[src/rtl/trap_pkg.sv]
// Shared definitions for the trapezoid rendering engine: FSM encoding,
// default coordinate widths and the per-edge state record.
package trap_pkg;

  localparam int TRAP_FRAC_BITS = 8;
  localparam int TRAP_Y_W       = 8;
  localparam int TRAP_X_W       = 16;
  localparam int TRAP_X_INT_W   = TRAP_X_W - TRAP_FRAC_BITS;

  typedef enum logic [2:0] {
    ST_IDLE   = 3'd0,
    ST_EMIT   = 3'd1,
    ST_STEP_L = 3'd2,
    ST_STEP_R = 3'd3,
    ST_FIN    = 3'd4
  } walk_state_e;

  // One trapezoid edge: current x, step magnitude and step direction.
  typedef struct packed {
    logic [TRAP_X_W-1:0] x;
    logic [TRAP_X_W-1:0] dx;
    logic                neg;
  } edge_t;

endpackage

[src/rtl/trap_edge_walker_if.sv]
// Row handshake from the edge walker to the span fill stage.
interface trap_edge_walker_if
  import trap_pkg::*;
#(
  parameter int Y_W     = TRAP_Y_W,
  parameter int X_INT_W = TRAP_X_INT_W
);

  logic               row_valid;
  logic               row_ready;
  logic [Y_W-1:0]     row_y;
  logic [X_INT_W-1:0] row_xl;
  logic [X_INT_W-1:0] row_xr;

  modport master (
    output row_valid, row_y, row_xl, row_xr,
    input  row_ready
  );

  modport slave (
    input  row_valid, row_y, row_xl, row_xr,
    output row_ready
  );

endinterface

[src/rtl/cla16.sv]
// 16-bit carry-lookahead adder/subtractor: sum = a + b (cin=0) or a - b (cin=1),
// built from 4-bit lookahead groups with a second lookahead level across groups.
module cla16 (
  input  logic [15:0] a,
  input  logic [15:0] b,
  input  logic        cin,
  output logic [15:0] sum
);

  // Carries into bits 0..3 of a 4-bit group, fully expanded.
  function automatic logic [3:0] lookahead4(input logic [3:0] g, input logic [3:0] p,
                                            input logic c0);
    logic [3:0] c;
    c[0] = c0;
    c[1] = g[0] | (p[0] & c0);
    c[2] = g[1] | (p[1] & g[0]) | (p[1] & p[0] & c0);
    c[3] = g[2] | (p[2] & g[1]) | (p[2] & p[1] & g[0]) | (p[2] & p[1] & p[0] & c0);
    return c;
  endfunction

  function automatic logic group_gen(input logic [3:0] g, input logic [3:0] p);
    return g[3] | (p[3] & g[2]) | (p[3] & p[2] & g[1]) | (p[3] & p[2] & p[1] & g[0]);
  endfunction

  logic [15:0] b_eff;
  logic [15:0] gen;
  logic [15:0] prop;
  logic [15:0] carry;
  logic [3:0]  grp_g;
  logic [3:0]  grp_p;
  logic [3:0]  grp_c;

  // Subtraction is two's complement: invert b and feed the 1 in through cin.
  assign b_eff = b ^ {16{cin}};
  assign gen   = a & b_eff;
  assign prop  = a ^ b_eff;

  for (genvar k = 0; k < 4; k++) begin : g_group
    assign grp_g[k]        = group_gen(gen[4*k +: 4], prop[4*k +: 4]);
    assign grp_p[k]        = &prop[4*k +: 4];
    assign carry[4*k +: 4] = lookahead4(gen[4*k +: 4], prop[4*k +: 4], grp_c[k]);
  end

  assign grp_c = lookahead4(grp_g, grp_p, cin);
  assign sum   = prop ^ carry;

endmodule

[src/rtl/trap_edge_walker.sv]
// Scanline edge walker: steps both trapezoid edges one row at a time in Q8.8
// and hands (y, floor(xl), floor(xr)) to the span stage, one row per 3 clocks.
module trap_edge_walker
  import trap_pkg::*;
#(
  parameter int FRAC_BITS = TRAP_FRAC_BITS,
  parameter int Y_W       = TRAP_Y_W
) (
  input  logic                clk,
  input  logic                reset,
  input  logic                start,
  input  logic [Y_W-1:0]      y_top,
  input  logic [Y_W-1:0]      y_bot,
  input  logic [TRAP_X_W-1:0] xl0,
  input  logic [TRAP_X_W-1:0] xr0,
  input  logic [TRAP_X_W-1:0] dxl,
  input  logic                dxl_neg,
  input  logic [TRAP_X_W-1:0] dxr,
  input  logic                dxr_neg,
  trap_edge_walker_if.master  row,
  output logic                busy,
  output logic                done
);

  walk_state_e    state_q, state_d;
  logic [Y_W-1:0] y_q, y_d;
  logic [Y_W-1:0] y_bot_q, y_bot_d;
  edge_t          edge_l_q, edge_l_d;
  edge_t          edge_r_q, edge_r_d;

  logic                step_r;
  logic [TRAP_X_W-1:0] cla_a;
  logic [TRAP_X_W-1:0] cla_b;
  logic                cla_cin;
  logic [TRAP_X_W-1:0] cla_sum;

  // The single adder serves the left edge in STEP_L and the right edge in STEP_R.
  assign step_r  = (state_q == ST_STEP_R);
  assign cla_a   = step_r ? edge_r_q.x   : edge_l_q.x;
  assign cla_b   = step_r ? edge_r_q.dx  : edge_l_q.dx;
  assign cla_cin = step_r ? edge_r_q.neg : edge_l_q.neg;

  cla16 u_cla16 (
    .a   (cla_a),
    .b   (cla_b),
    .cin (cla_cin),
    .sum (cla_sum)
  );

  always_comb begin
    // NOTE: every variable gets its hold value first so no path through the
    // case statement leaves one unassigned, which would infer a latch.
    state_d  = state_q;
    y_d      = y_q;
    y_bot_d  = y_bot_q;
    edge_l_d = edge_l_q;
    edge_r_d = edge_r_q;

    case (state_q)
      ST_IDLE: begin
        if (start) begin
          if (y_bot >= y_top) begin
            y_d      = y_top;
            y_bot_d  = y_bot;
            edge_l_d = '{x: xl0, dx: dxl, neg: dxl_neg};
            edge_r_d = '{x: xr0, dx: dxr, neg: dxr_neg};
            state_d  = ST_EMIT;
          end else begin
            state_d  = ST_FIN;
          end
        end
      end
      ST_EMIT: begin
        if (row.row_ready) begin
          state_d = (y_q == y_bot_q) ? ST_FIN : ST_STEP_L;
        end
      end
      ST_STEP_L: begin
        edge_l_d.x = cla_sum;
        state_d    = ST_STEP_R;
      end
      ST_STEP_R: begin
        edge_r_d.x = cla_sum;
        y_d        = y_q + 1'b1;
        state_d    = ST_EMIT;
      end
      ST_FIN:  state_d = ST_IDLE;
      default: state_d = ST_IDLE;
    endcase
  end

  // NOTE: the datapath registers are reset along with the FSM so the row
  // outputs read as zero while reset is held, not whatever was left behind.
  always_ff @(posedge clk or posedge reset) begin
    if (reset) begin
      state_q  <= ST_IDLE;
      y_q      <= '0;
      y_bot_q  <= '0;
      edge_l_q <= '0;
      edge_r_q <= '0;
    end else begin
      // NOTE: non-blocking so every register samples the pre-edge values.
      state_q  <= state_d;
      y_q      <= y_d;
      y_bot_q  <= y_bot_d;
      edge_l_q <= edge_l_d;
      edge_r_q <= edge_r_d;
    end
  end

  assign row.row_valid = (state_q == ST_EMIT);
  assign row.row_y     = y_q;
  assign row.row_xl    = edge_l_q.x[TRAP_X_W-1:FRAC_BITS];
  assign row.row_xr    = edge_r_q.x[TRAP_X_W-1:FRAC_BITS];
  assign busy          = (state_q != ST_IDLE);
  assign done          = (state_q == ST_FIN);

endmodule

[src/flat_wrapper.sv]
// flat-port wrapper written by rule: the top's interface ports become plain ports
module trap_edge_walker_flat import trap_pkg::*;
#(
  parameter int FRAC_BITS = TRAP_FRAC_BITS,
  parameter int Y_W       = TRAP_Y_W
)
  (clk, reset, start, y_top, y_bot, xl0, xr0, dxl, dxl_neg, dxr, dxr_neg, busy, done, row_row_valid, row_row_y, row_row_xl, row_row_xr, row_row_ready);
  trap_edge_walker_if #(.Y_W(Y_W)) row_i ();
  input  logic clk;
  input  logic reset;
  input  logic start;
  input  logic [Y_W-1:0] y_top;
  input  logic [Y_W-1:0] y_bot;
  input  logic [TRAP_X_W-1:0] xl0;
  input  logic [TRAP_X_W-1:0] xr0;
  input  logic [TRAP_X_W-1:0] dxl;
  input  logic dxl_neg;
  input  logic [TRAP_X_W-1:0] dxr;
  input  logic dxr_neg;
  output logic busy;
  output logic done;
  output wire logic [$bits(row_i.row_valid)-1:0] row_row_valid;
  output wire logic [$bits(row_i.row_y)-1:0] row_row_y;
  output wire logic [$bits(row_i.row_xl)-1:0] row_row_xl;
  output wire logic [$bits(row_i.row_xr)-1:0] row_row_xr;
  input wire logic [$bits(row_i.row_ready)-1:0] row_row_ready;
  assign row_row_valid = row_i.row_valid;
  assign row_row_y = row_i.row_y;
  assign row_row_xl = row_i.row_xl;
  assign row_row_xr = row_i.row_xr;
  assign row_i.row_ready = row_row_ready;
  trap_edge_walker #(.FRAC_BITS(FRAC_BITS), .Y_W(Y_W)) u_core (.clk(clk), .reset(reset), .start(start), .y_top(y_top), .y_bot(y_bot), .xl0(xl0), .xr0(xr0), .dxl(dxl), .dxl_neg(dxl_neg), .dxr(dxr), .dxr_neg(dxr_neg), .row(row_i), .busy(busy), .done(done));
endmodule
[config.mk]
export PLATFORM = ihp-sg13g2
export DESIGN_NAME = trap_edge_walker_flat
export DESIGN_NICKNAME = d
export VERILOG_FILES = /design/src/rtl/trap_pkg.sv /design/src/rtl/trap_edge_walker_if.sv /design/src/rtl/cla16.sv /design/src/rtl/trap_edge_walker.sv /design/src/flat_wrapper.sv
export SDC_FILE = /design/constraint.sdc
export NUM_CORES = 1
export LEC_CHECK = 0
export ABC_AREA = 1
export BUFFER_PORTS_ARGS = -buffer_cell sg13g2_buf_2
export CAP_MARGIN = 30
export CORE_ASPECT_RATIO = 1.2
export CORE_UTILIZATION = 51
export DETAILED_ROUTE_END_ITERATION = 10
export PLACE_DENSITY_LB_ADDON = 0.15
export SLEW_MARGIN = 10
export SYNTH_ARGS = -nofsm -noshare
export SYNTH_HDL_FRONTEND = slang
export SYNTH_SLANG_ARGS = --single-unit
[constraint.sdc]
create_clock -name clk -period 3.1 [get_ports clk]
set_input_delay 0.62 -clock clk [delete_from_list [all_inputs] [get_ports clk]]
set_output_delay 0.62 -clock clk [all_outputs]
set_load 0.02 [all_outputs]
# ---- After elaboration in Yosys (flattened, before gate mapping)
# Index checks and enable logic that the tools add are counted.
# W data, S select, Z words.
dict set report classes {
  reduce_logical 11
  muxes 17
  eq_ne 8
  n_addsub 1
  n_lt_le_gt_ge 1
  n_bitwise 103
}
# op n
set op_table {}
lappend op_table {{$mux W33} 4}
lappend op_table {{$pmux W16 S2} 2}
lappend op_table {{$and A1 B1 Y1} 60}
lappend op_table {{$xor A16 B16 Y16} 3}
lappend op_table {{$or A1 B1 Y1} 39}
lappend op_table {{$mux W16} 2}
lappend op_table {{$mux W8} 2}
lappend op_table {{$pmux W8 S2} 1}
lappend op_table {{$and A15 B15 Y15} 1}
lappend op_table {{$mux W3} 4}
lappend op_table {{$pmux W3 S4} 1}
lappend op_table {{$reduce_and A4 Y1} 3}
lappend op_table {{$reduce_and A3 Y1} 3}
lappend op_table {{$add A8 B1 Y8 const B} 1}
lappend op_table {{$eq A8 B8 Y1} 1}
lappend op_table {{$ge A8 B8 Y1} 1}
lappend op_table {{$eq A3 B2 Y1 const B} 2}
lappend op_table {{$ne A2 B1 Y1 const B} 2}
lappend op_table {{$reduce_bool A2 Y1} 2}
lappend op_table {{$eq A3 B1 Y1 const B} 1}
lappend op_table {{$eq A3 B3 Y1 const B} 1}
lappend op_table {{$logic_not A3 Y1} 1}
lappend op_table {{$reduce_bool A3 Y1} 1}
lappend op_table {{$ne A2 B2 Y1 const B} 1}
lappend op_table {{other kinds (2)} 2}
dict set report totals {
  inputBits 86
  out_inout_bits 27
  ff_bits 85
}

# ---- Logic depth before layout (Yosys ltp)
# Gate-level depths: netlist (run 1).
dict set report logic_depth {
  ltp_word 16
  mapped_depth 34
  ltp_nobuf 34
}

# ---- Cells and area by module
# From an unflattened synthesis (run 1), not the netlist that was laid out.
dict set report unflattened {
  cells_unflattened 766
  area_unflattened_um2 10450.8
}
# mod seq_area_each_um2 area_per_inst_um2 cells_per_inst instances
set by_module_without_submodules {}
lappend by_module_without_submodules {trap_edge_walker 4164.0 9247.8 659 1}
lappend by_module_without_submodules {cla16 0.0 1202.9 107 1}

# ---- Worst setup path before layout (run 1)
# OpenSTA, ideal clock, no wires.
dict set report synth_path {
  kind {reg2reg}
  startpoint {register u_core.state_q[0]}
  endpoint {register u_core.edge_r_q, in the netlist u_core.row.row_xr[7]}
  arrival_time_ns 2.275
  required_time_ns 2.977
  setup_time_ns 0.123
  path_buffers 3
  path_stages_with_launch 34
  period_less_slack_ns 2.398
  path_slack_ns 0.702
  path_cell_list {dfrbpq_1 -> buf_8 -> nand3_1 -> buf_4 -> buf_16 -> o21ai_1 -> xnor2_1 -> xor2_1 -> o21ai_1 -> nand2_2 -> nand2_2 -> nand2_2 -> nand2_2 -> nand2_2 -> nand2_2 -> nand2_2 -> nand3_1 -> nand3_1 -> nand2_2 -> nand2_2 -> nand2_2 -> nand2_2 -> nand2_2 -> nand2_2 -> nand2_2 -> nand2_2 -> nand2_2 -> nand2_2 -> nand2_2 -> nand2_2 -> nand2_2 -> nand2_2 -> nand3_1 -> a21oi_1}
}
dict set report synth_between {
  elab_chain_cells 16
  elab_cells_between_ends 57
  classes_between {3 x eq/ne; 4 x mux; 44 x bitwise; 6 x reduce/logical}
}
# element line_no
set synth_lines {}
lappend synth_lines {{start, declared} trap_edge_walker.sv:25} ;# walk_state_e state_q, state_d;
lappend synth_lines {{start signal, assigned} trap_edge_walker.sv:103} ;# state_q <= state_d;
lappend synth_lines {{$eq A3 B2 Y1} {trap_edge_walker.sv:38, trap_edge_walker.sv:59}}
lappend synth_lines {{$mux W16 / $mux W1 (equally long branches)} {trap_edge_walker.sv:40, trap_edge_walker.sv:41}}
lappend synth_lines {{$xor A16 B16 Y16} cla16.sv:34} ;# assign b_eff = b ^ {16{cin}};
lappend synth_lines {{$xor A16 B16 Y16 / $and A15 B15 Y15 (equally long branches)} {cla16.sv:36, cla16.sv:35}}
lappend synth_lines {{$and A1 B1 Y1} cla16.sv:22} ;# return g[3] | (p[3] & g[2]) | (p[3] & p[2] & g[1]) | (p[3] & p[2] & p[1] & g[0]);
lappend synth_lines {{$or A1 B1 Y1 / $and A1 B1 Y1 (equally long branches) (2 in a row)} cla16.sv:22}
lappend synth_lines {{$or A1 B1 Y1} cla16.sv:22}
lappend synth_lines {{$and A1 B1 Y1} cla16.sv:17} ;# c[3] = g[2] | (p[2] & g[1]) | (p[2] & p[1] & g[0]) | (p[2] & p[1] & p[0] & c0);
lappend synth_lines {{$or A1 B1 Y1 (3 in a row)} cla16.sv:17}
lappend synth_lines {{$and A1 B1 Y1} cla16.sv:17}
lappend synth_lines {{$or A1 B1 Y1} cla16.sv:17}
lappend synth_lines {{$xor A16 B16 Y16} cla16.sv:45} ;# assign sum = prop ^ carry;
lappend synth_lines {{$pmux W16 S2} trap_edge_walker.sv:59} ;# case (state_q)
lappend synth_lines {{end signal, assigned} trap_edge_walker.sv:107} ;# edge_r_q <= edge_r_d;
lappend synth_lines {{end, declared} trap_edge_walker.sv:29} ;# edge_t edge_r_q, edge_r_d;
# Several ways; a longest one is shown, not always the timed one.
# A chain may end at the register's enable or synchronous reset.

# ---- Worst setup path after layout (run 1)
dict set report layout_path {
  startpoint {register u_core.state_q[0]}
  endpoint {register u_core.edge_l_q, in the netlist u_core.row.row_xl[7]}
}
dict set report layout_between {
  elab_chain_cells 16
  elab_cells_between_ends 58
  classes_between {4 x eq/ne; 4 x mux; 44 x bitwise; 6 x reduce/logical}
}
# element line_no
set layout_lines {}
lappend layout_lines {{$eq A3 B2 Y1} trap_edge_walker.sv:38} ;# assign step_r = (state_q == ST_STEP_R);
lappend layout_lines {{$mux W16 / $mux W1 (equally long branches)} {trap_edge_walker.sv:40, trap_edge_walker.sv:41}}
lappend layout_lines {{$xor A16 B16 Y16} cla16.sv:34}
lappend layout_lines {{$xor A16 B16 Y16 / $and A15 B15 Y15 (equally long branches)} {cla16.sv:36, cla16.sv:35}}
lappend layout_lines {{$and A1 B1 Y1} cla16.sv:22}
lappend layout_lines {{$or A1 B1 Y1 / $and A1 B1 Y1 (equally long branches) (2 in a row)} cla16.sv:22}
lappend layout_lines {{$or A1 B1 Y1} cla16.sv:22}
lappend layout_lines {{$and A1 B1 Y1} cla16.sv:17}
lappend layout_lines {{$or A1 B1 Y1 (3 in a row)} cla16.sv:17}
lappend layout_lines {{$and A1 B1 Y1} cla16.sv:17}
lappend layout_lines {{$or A1 B1 Y1} cla16.sv:17}
lappend layout_lines {{$xor A16 B16 Y16} cla16.sv:45}
lappend layout_lines {{$pmux W16 S2} trap_edge_walker.sv:59}
lappend layout_lines {{end signal, assigned} trap_edge_walker.sv:106} ;# edge_l_q <= edge_l_d;
lappend layout_lines {{end, declared} trap_edge_walker.sv:28} ;# edge_t edge_l_q, edge_l_d;
# Several ways; a longest one is shown, not always the timed one.

==> results of run 1 <==
## area by class of cell
cell class | instances | area share [%]
Multi-Input combinational cell | 414 | 38.2
Sequential cell | 85 | 38.4
Clock inverter | 11 | 0.552
Timing Repair Buffer | 166 | 13.1
Inverter | 56 | 2.83
Clock buffer | 17 | 6.91
## layer usage
layer | part of all wire, % | wire, um | GRT usage [%]
Metal2 | 53 | 10100 | 23.3
Metal3 | 43 | 8150 | 14.2
Metal4 | 3.5 | 664 | 0.0780
Metal5 | 0 | 0 | 0
## cells by family after synthesis
kind of cell              after synthesis  share of synthesized area [%]
buffers and inverters                 103                           7.92
xor gates and xnor gates               53                           8.52
AOI/OAI and AO/OA                     146                           15.6
muxes                                  20                           4.02
and+or+nand+nor                       195                           17.8
DFF                                    85                           46.1
## synth_stat cells
library cell | instances | share of area [%]
a21oi_1 | 47 | 4.7
nand2b_1 | 28 | 2.8
nor2_2 | 1 | 0.12
nand2_1 | 70 | 5.6
nand2_2 | 23 | 2.8
nor2_1 | 49 | 3.9
dfrbpq_1 | 85 | 46
inv_2 | 1 | 0.080
nor3_1 | 3 | 0.30
nor2b_1 | 2 | 0.20
buf_2 | 3 | 0.30
o21ai_1 | 65 | 6.5
a21o_1 | 2 | 0.28
mux2_1 | 20 | 4.0
xnor2_1 | 33 | 5.3
nand3b_1 | 1 | 0.14
inv_1 | 55 | 3.3
buf_4 | 1 | 0.16
buf_16 | 1 | 0.50
and3_1 | 1 | 0.14
nand3_1 | 15 | 1.5
buf_8 | 1 | 0.26
a22oi_1 | 27 | 3.2
buf_1 | 41 | 3.3
a221oi_1 | 5 | 0.80
nor4_1 | 2 | 0.24
xor2_1 | 20 | 3.2
## repair_timing
action / in CTS / in global routing
setup buffers: 0 / 2
hold buffers: 0 / 0
endpoints found under the setup margin: 0 / 2
## worst max-delay path: cells and delay by family, from the launching register on
family	cells	cell delay, ns
flip-flops	1	0.25
buffers and inverters	3	0.30
AO/OA/AOI/OAI	2	0.19
AND/OR/NAND/NOR	26	1.58
XOR/XNOR	2	0.28
## sequential cells by signal, summed over array words and instances (netlist names)
signal / flops
u_core.row.row_xr: 8
u_core.state_q: 3
u_core.row.row_y: 8
u_core.y_bot_q: 8
u_core.edge_l_q: 25
u_core.row.row_xl: 8
u_core.edge_r_q: 25
## path summary, 6_finish.rpt
| path | endpoint | slack, ns |
|---|---|---|
| worst min register to register | u_core.edge_l_q[23] | 0.30 |
| worst max-delay path | u_core.row.row_xl[7] | 0.38 |
| min in group asynchronous | u_core.edge_r_q[18] | 0.73 |
| max in group asynchronous | u_core.edge_l_q[13] | 1.79 |
| worst max register to register | u_core.row.row_xl[7] | 0.38 |
| worst min-delay path | u_core.edge_l_q[23] | 0.30 |
## through the flow
stage | area (sq um) | setup slack, ns | cells
6_report | 10800 | 0.385 | 749
5_1_grt | 10800 | 0.135 | 749
4_1_cts | 10800 | 0.321 | 747
3_5_place_dp | 10000 | 0.270 | 719
3_3_place_gp | 10000 | 0.297 | 719
2_1_floorplan | 9030 | 0.702 | 602
==> metrics list, run 1 <==
* Diode count: 0
- Total half-perimeter wirelength after legalization and detailed placement: 15,300 um
- Slew HR: 80.9%
- Across the routed clock network, the largest skew measured is 0.00929 ns.
- On the worst path, the slowest cell contributes a delay of 0.25 ns.
- Adding up every negative setup slack in the final design gives 0 ns.
* Area added between synthesis and finish: 20.1%
- The slowest stage of the critical path belongs to the cell dfrbpq_1.
- Of the cells placed in the final design, the portion with a size suffix greater than 1 is 20.8%.
- Overflow after GRT: 0
- Final slew viol count: 0
- After technology mapping, the gate count stands at 602.
- By startpoint and endpoint, the worst setup path is classified as flop to flop.
* Pin count of the biggest net entering global routing: 17
* Floorplan die height: 181 um
* # rows: 38
- Hold Slack: 0.299 ns
- Sequential cell area: 4160 sq um
- After the first detailed-routing iteration, the DRC count stood at 264.
* Least-Margin Pin Slew: 0.479 ns
- Req. time, crit path: 3.27 ns
* Post-synthesis instance area: 9030 sq um
- Length of the first detailed-routing pass in iterations: 4
* Number of global-route vias before repair: 4,423
- CTS tree: done
* Clock latency on the worst-skew pair: 0.30 ns
* Crit share post-route: 87.6%
* Total wire length: 18,900 um
- Global-route wire length before repair: 29,400 um
- Syn Area/Cell: 15.0 sq um
- The run finished, with violations left.
- Buffers placed on the I/O ports in this run total 112.
- In this run the number of H-tree levels came out at 4.
- Synth unique cells: 27
- Number of fillers in the final layout: 928
- Data arrives at the worst endpoint at 2.89 ns.
* Vias per cell: 5.83
- In this run the most critical hold path is launched from u_core.edge_l_q[23].
- In this run the deepest clock path goes through 2 buffers.
- Fmax: 368 MHz
* Worst setup startpoint: u_core.state_q[0]
- For this run, the post-layout net count is 826.
* Final setup violation count: 0
- Core area: 17,400 sq um
* Class of the tightest hold or removal check: flop to flop
- Total clock buffers created by CTS: 17
- STA classifies the critical path startpoint as a flop.
- The root buffer cell chosen for the clock tree is buf_8.
- Number of well taps: 0
- Antenna violation net count after detailed routing: 0
- Warning count from the yosys run: 1
- Routability-driven placement finished with a final weighted congestion of 0.542.
- Sequential elements use 46.1% of the synthesized area.
* Cells resized by post-CTS repair: 0
- Total Die Area: 28,300 sq um
- Pins over their fanout limit: 1
- Leaving out fill and tap cells, the most frequent cell in the layout is buf_2.
- Flop and latch count out of synthesis: 85
- Commonest cells after routing, fill and taps aside: buf_2 (113), dfrbpq_1 (85), nand2_1 (70)
- STA classifies the critical path endpoint as a flop.
- Initial Utilization: 52.0%
- Dividing the detail-routed wire length by the instance count gives 25.3 um.
* Vias after detailed routing: 4,368
* Count of cells along the worst hold path: 2
* Final core utilization: 62.4%
- Global routing used 9.21% of the available tracks.
- Max-Cap Viols: 0
- Clock Sinks: 85
* Multi-input gate area: 4150 sq um
- Hold Violations, Final: 0
* Crit path top cell by count: nand2_2
- Counting cells, the worst reg-to-reg path comes to 33.
* Maximum fanout count along the critical path: 8
- Reg2reg start: u_core.state_q[0]
- Post-synthesis net count: 688
- Pin placement for this block handled 113 I/O pins.
* DIE WIDTH: 156 um
- Setup repair after global routing left no endpoint under its margin.
- CTS clk-pin slew, worst paths: 0.03 ns
- Shortest clock period the worst path allows after layout: 2.72 ns
- Remaining routing DRC violations: 0
- Violated checks: max-fanout violations
* Initial antenna violation count: 0
Power of run 1 is left out: the tool's default activity adds up to more than one toggle a clock period on the data nets, which glitch-free logic cannot reach.
==> inputs of run 2 (changes only) <==
--- a/config.mk
+++ b/config.mk
@@ -11,6 +11,7 @@
 export CORE_ASPECT_RATIO = 1.2
 export CORE_UTILIZATION = 51
 export DETAILED_ROUTE_END_ITERATION = 10
+export GPL_TIMING_DRIVEN = 0
 export PLACE_DENSITY_LB_ADDON = 0.15
 export SLEW_MARGIN = 10
 export SYNTH_ARGS = -nofsm -noshare
==> run 2 against run 1 <==
The run still ends with max-fanout violations unresolved. Maximum frequency shrank 6.7%. Cell count rose by 6.0%. Register-to-register slack worse by 0.19 ns. Critical path depth is 1 higher. Largest cell class unchanged. Highest routed layer is now Metal5.
==> metrics list, run 2 (synthesis gave the netlist of run 1 again) <==
- Cell with the largest stage delay on the worst path: dfrbpq_1
* Antenna violation net count after detailed routing: 0
- By instance count, the cell type seen most on the critical path is nand2_2.
- Count of cells along the worst hold path: 2
* Worst Slack Setup Final: 0.191 ns
- From bottom edge to top edge, the die measures 181 um.
* Slack of the worst reg-to-reg path: 0.19 ns
- The final route contains 4,784 vias.
- Registers with the most flip-flops: u_core.edge_l_q: 25 flops, u_core.edge_r_q: 25 flops
- At the worst endpoint, the required time is 3.28 ns.
- Fraction of layout instances using a drive strength above 1: 21.3%
- The later pin in the worst-skew pair is clocked with a latency of 0.29 ns.
* Reg2reg start: u_core.state_q[2]
- For this configuration, the core starts out at a cell density of 52.0%.
- Vias per cell: 6.03
- The checks that failed: max-fanout violations.
- Final instance area: 11,300 sq um
* Final nets: 871
- The worst hold path terminates at u_core.edge_l_q[21].
* CTS tree: done
* Commonest cells after routing, fill and taps aside: buf_2 (120), dfrbpq_1 (85), buf_1 (84)
- CP peak stage delay: 0.19 ns
* Worst path arrival time: 3.08 ns
* Setup skew after layout: 0.00600 ns
- After clock tree synthesis, the clock-pin slew on the worst setup and hold paths is 0.03 ns.
- Routed wire length on Metal4: 1310 um
- Overflow after GRT: 0
- Remaining routing DRC violations: 0
- Setup violations remaining at the end of the flow were counted as 0.
* Depth of the CTS H-tree: 4
- The repair_antennas step left the layout with diodes totalling 0.
- Global routing consumed, over all layers together, 11.1% of the routing resources.
- Clock Sinks: 85
* Beginning of the worst hold path: u_core.edge_l_q[21]
* Area added between synthesis and finish: 24.8%
- Once layout is complete, the utilization of the core stands at 64.8%.
* Number of fillers in the final layout: 914
- Fmax: 344 MHz
- Entering global routing, the biggest net connects 17 pins.
- The floorplan has 38 rows.
- The critical path in this run is classified as flop to flop.
* DIE WIDTH: 156 um
- Slew HR: 86.7%
* Metal3 Wirelength: 9490 um
* Total I/O pin count: 113
- Subtracting the final worst setup slack from the clock period gives 2.91 ns.
* Global placer's final weighted congestion: 0.531
- Summed over all nets, the half-perimeter wirelength after detailed placement is 18,100 um.
* Total clock buffers created by CTS: 17
* Final slew viol count: 0
- Avg WL per Cell: 28.7 um
- The detailed router finished its first iteration with 272 violations.
* Number of global-route vias before repair: 4,860
* Total Die Area: 28,300 sq um
* Initial antenna violation count: 0
* Clock Root Buffer: buf_8
- The endpoint identified for the worst register-to-register timing path is u_core.row.row_xl[7].
* Class of the tightest hold or removal check: flop to flop
- Length in cells of the worst reg-to-reg path: 34
- After detailed placement, the total cell area comes to 10,400 sq um.
- Element type at the critical path start: flop
- Total wire length: 22,800 um
- Hold Violations, Final: 0
* Post-route Metal2 wirelength: 11,900 um
* Core area: 17,400 sq um
- Before antenna repair, the detailed router went through 5 iterations.
* Max clock buf depth: 2
- Category of the worst setup path capture point: flop
- The tool flagged a number of max-cap violations equal to 0.
- Prior to clock tree synthesis, the placed netlist has a worst setup slack of -0.379 ns.
- Pins over their fanout limit: 1
- Along the worst path, the maximum fanout reaches 8.
- Buffers placed on the I/O ports in this run total 112.
* Least-Margin Pin Slew: 0.332 ns
* Most common cell after layout, fill and taps aside: buf_2
- The final critical path takes up 93.8% of the cycle.
* Number of well taps: 0
- CTS Hold Bufs: 0
- Global-route wire length before repair: 34,700 um
- The run finished, with violations left.
[run 2: cell count changes in the layout (fill, tap and decap cells not counted)]
cell    change
buf_2       +7
buf_1      +32
buf_16      +1
buf_4       +4
buf_8       +1
[run 2: stage by stage]
stage                     instances  TNS, ns  hold WS (ns)
after floorplan                 602        0         0.266
after global placement          714        0         0.279
after detailed placement        758    -3.14         0.281
after CTS                       786        0         0.295
after global routing            794  -0.0743         0.310
final                           794        0         0.299
[run 2: critical path, delay by kind of cell (launching register included)]
| family | cells | cell delay (ns) |
|---|---|---|
| xor gates and xnor gates | 2 | 0.32 |
| buffers and inverters | 5 | 0.46 |
| AOI/OAI and AO/OA | 3 | 0.30 |
| and+or+nand+nor | 24 | 1.49 |
| DFF | 1 | 0.19 |
[run 2: repair_timing]
action,CTS,global route
gates resized for setup,7,6
setup buffers,0,8
gates cloned,0,0
endpoints found under the setup margin,15,8
pin swaps,1,9
[run 2: area by class of cell]
type                            instances  area, sq um  area share [%]
Sequential cell                        85         4160            37.0
Multi-Input combinational cell        414         4150            36.8
Timing Repair Buffer                  164         1430            12.7
Clock buffer                           17          749            6.65
Buffer                                 47          412            3.66
Inverter                               56          307            2.72
Clock inverter                         11         59.9           0.531
[run 2: routing by layer]
| metal | global-route usage [%] | vias to the layer above | part of all wire [%] |
|---|---|---|---|
| Metal4 | 0.546 | 8 | 5.7 |
| Metal5 | 0 | - | 0.34 |
| Metal2 | 27.9 | 2184 | 52 |
| Metal3 | 16.9 | 184 | 42 |
| Metal1 | - | 2408 | - |
[run 2: worst max-delay path by stage]
stage | startpoint | cells after the start | end | slack [ns]
after floorplan | u_core.state_q[0] | 33 | u_core.row.row_xr[7] | 0.70
after global placement | reset | 2 | u_core.edge_r_q[13] | 0.11
after detailed placement | u_core.state_q[0] | 25 | u_core.row.row_xr[7] | -0.38
after CTS | u_core.state_q[0] | 24 | u_core.row.row_xr[6] | 0.05
after global routing | u_core.state_q[2] | 35 | u_core.row.row_xl[7] | -0.04
final | u_core.state_q[2] | 34 | u_core.row.row_xl[7] | 0.19
Power of run 2 is left out for the same reason.
==> inputs of run 3 (changes only) <==
--- a/config.mk
+++ b/config.mk
@@ -12,7 +12,7 @@
 export CORE_UTILIZATION = 51
 export DETAILED_ROUTE_END_ITERATION = 10
 export GPL_TIMING_DRIVEN = 0
-export PLACE_DENSITY_LB_ADDON = 0.15
+export PLACE_DENSITY = 0.76
 export SLEW_MARGIN = 10
 export SYNTH_ARGS = -nofsm -noshare
 export SYNTH_HDL_FRONTEND = slang
==> run 3 against run 2 <==
The run still ends with max-fanout violations unresolved. Utilization increased by 0.10 points. Count of clock-buffer cells in the layout unchanged. Global-route usage about the same. Die area unchanged. Register-to-register slack about the same. Flip-flop and latch count unchanged. Critical path depth decreased by 1. Critical path type unchanged.
==> metrics list, run 3 (synthesis gave the netlist of run 1 again) <==
- The flow ran to the end, but the final reports show violations.
- Violated checks: max-fanout violations
* Total wire length: 23,100 um
- Category of the worst setup path capture point: flop
- Among the stages of the critical path, the cell type that occurs most often is nand2_2.
- Detailed placement ended at an HPWL of 18,400 um.
- Pin placement for this block handled 113 I/O pins.
- The smallest clock period supported by the final layout is computed as 2.90 ns.
- Max clock buf depth: 2
- Area added between synthesis and finish: 25.0%
* CTS tree: done
- PortBufs: 112
- The hold violation total from the final report was 0.
* CTS Hold Bufs: 0
* Clock Sinks: 85
- For this run, the post-layout net count is 873.
- The first routing iteration left 362 violations.
- Final setup violation count: 0
* Most common cell after layout, fill and taps aside: buf_2
* Final instance area: 11,300 sq um
- Fmax: 345 MHz
- Before CTS, the worst setup slack after placement is -0.351 ns.
* Length of the first detailed-routing pass in iterations: 4
- From left edge to right edge, the die measures 156 um.
- The floorplan has 38 rows.
- Crit share post-route: 93.4%
- Number of global-route vias before repair: 4,959
- After detailed routing, the number of remaining DRC violations is 0.
- In the final routing, the length of wire on Metal2 measures 11,800 um.
* Least-Margin Pin Slew: 0.366 ns
* Worst path arrival time: 3.07 ns
- Initial antenna violation count: 0
* Total clock buffers created by CTS: 17
- Setup skew after layout: 0.00570 ns
- Clock latency on the worst-skew pair: 0.30 ns
* CP peak stage delay: 0.19 ns
- Depth of the CTS H-tree: 4
* Total Die Area: 28,300 sq um
- Fraction of layout instances using a drive strength above 1: 21.5%
* Setup Total Neg Slack: 0 ns
- Element type at the critical path start: flop
- Hold Slack: 0.293 ns
* Cell with the largest stage delay on the worst path: dfrbpq_2
- Global placer's final weighted congestion: 0.512
- The design received a total of 0 well taps at floorplan.
- Dividing the detail-routed via count by the number of cells gives 6.23.
* Area after detailed placement: 10,400 sq um
* Registers with the most flip-flops: u_core.edge_l_q: 25 flops, u_core.edge_r_q: 25 flops
* Final slew viol count: 0
- Pin count of the biggest net entering global routing: 17
- Maximum fanout count along the critical path: 8
- Routed wire length on Metal4: 1670 um
- The core region is 17,400 sq um.
* Diode count: 0
- The floorplan step set the die height to 181 um.
* Class of the tightest hold or removal check: flop to flop
* Overflow after GRT: 0
- Req. time, crit path: 3.27 ns
- CTS clk-pin slew, worst paths: 0.03 ns
- Antenna violation net count after detailed routing: 0
* Slew HR: 85.4%
* Commonest cells after routing, fill and taps aside: buf_2 (120), buf_1 (86), dfrbpq_1 (84)
- Max-cap violations in this run came to 0.
- The first global-routing pass estimated 34,700 um of wire.
- The routed layout has 4,959 vias.
* Initial Utilization: 52.0%
* Worst Slack Setup Final: 0.204 ns
* Startpoint-to-endpoint class of the critical path: flop to flop
- Number of fillers in the final layout: 934
- After detailed routing, the Metal3 layer carries 9560 um of wire.
- Avg WL per Cell: 29.1 um
- The detailed router used layers up to and including Metal5.
* Pins over their fanout limit: 1
* Global-route usage over all layers: 11.1%
- Clock Root Buffer: buf_8
==> run 3: critical path: cells and delay by family (launching register included) <==
kind / cells / cell delay [ns]
XOR/XNOR: 2 / 0.33
buffers and inverters: 7 / 0.70
AND/OR/NAND/NOR: 22 / 1.35
AO/OA/AOI/OAI: 2 / 0.21
flip-flops: 1 / 0.19
==> run 3: timing repair <==
| action | 4_1_cts | 5_1_grt |
|---|---|---|
| pin swaps | 0 | 9 |
| endpoints found under the hold margin | 0 | 0 |
| endpoints found under the setup margin | 14 | 12 |
| cloned | 0 | 0 |
| gates resized for setup | 6 | 9 |
| setup buffers | 0 | 10 |
==> run 3: per-layer routing <==
metal   vias to the layer above  track usage (%)
Metal4                       12            0.983
Metal1                     2417                -
Metal3                      247             16.4
Metal5                        -            0.178
Metal2                     2283             28.0
==> run 3: path summary, 6_finish.rpt <==
path	slack, ns	to	from	cells past startpoint
setup / recovery	0.20	u_core.row.row_xr[7]	u_core.state_q[0]	33
hold / removal	0.29	u_core.edge_r_q[24]	u_core.edge_r_q[24]	2
setup reg to reg	0.20	u_core.row.row_xr[7]	u_core.state_q[0]	33
hold reg to reg	0.29	u_core.edge_r_q[24]	u_core.edge_r_q[24]	2
max in group asynchronous	1.78	u_core.edge_l_q[21]	reset	5
min in group asynchronous	0.88	u_core.row.row_y[7]	reset	4
==> run 3: per-stage QoR <==
step / cells / util, %
after CTS: 786 / 64.4
after global placement: 714 / 57.8
after detailed placement: 758 / 59.6
after floorplan: 602 / -
after global routing: 796 / 65.0
final: 796 / 65.0
==> run 3: layout make-up <==
cell class / instances / area, sq um / share of cell area (%)
Multi-Input combinational cell: 414 / 4150 / 36.8
Sequential cell: 85 / 4170 / 36.9
Clock inverter: 11 / 59.9 / 0.531
Buffer: 47 / 412 / 3.65
Inverter: 56 / 308 / 2.73
Timing Repair Buffer: 166 / 1440 / 12.8
Clock buffer: 17 / 749 / 6.64
Power of run 3 is left out for the same reason.
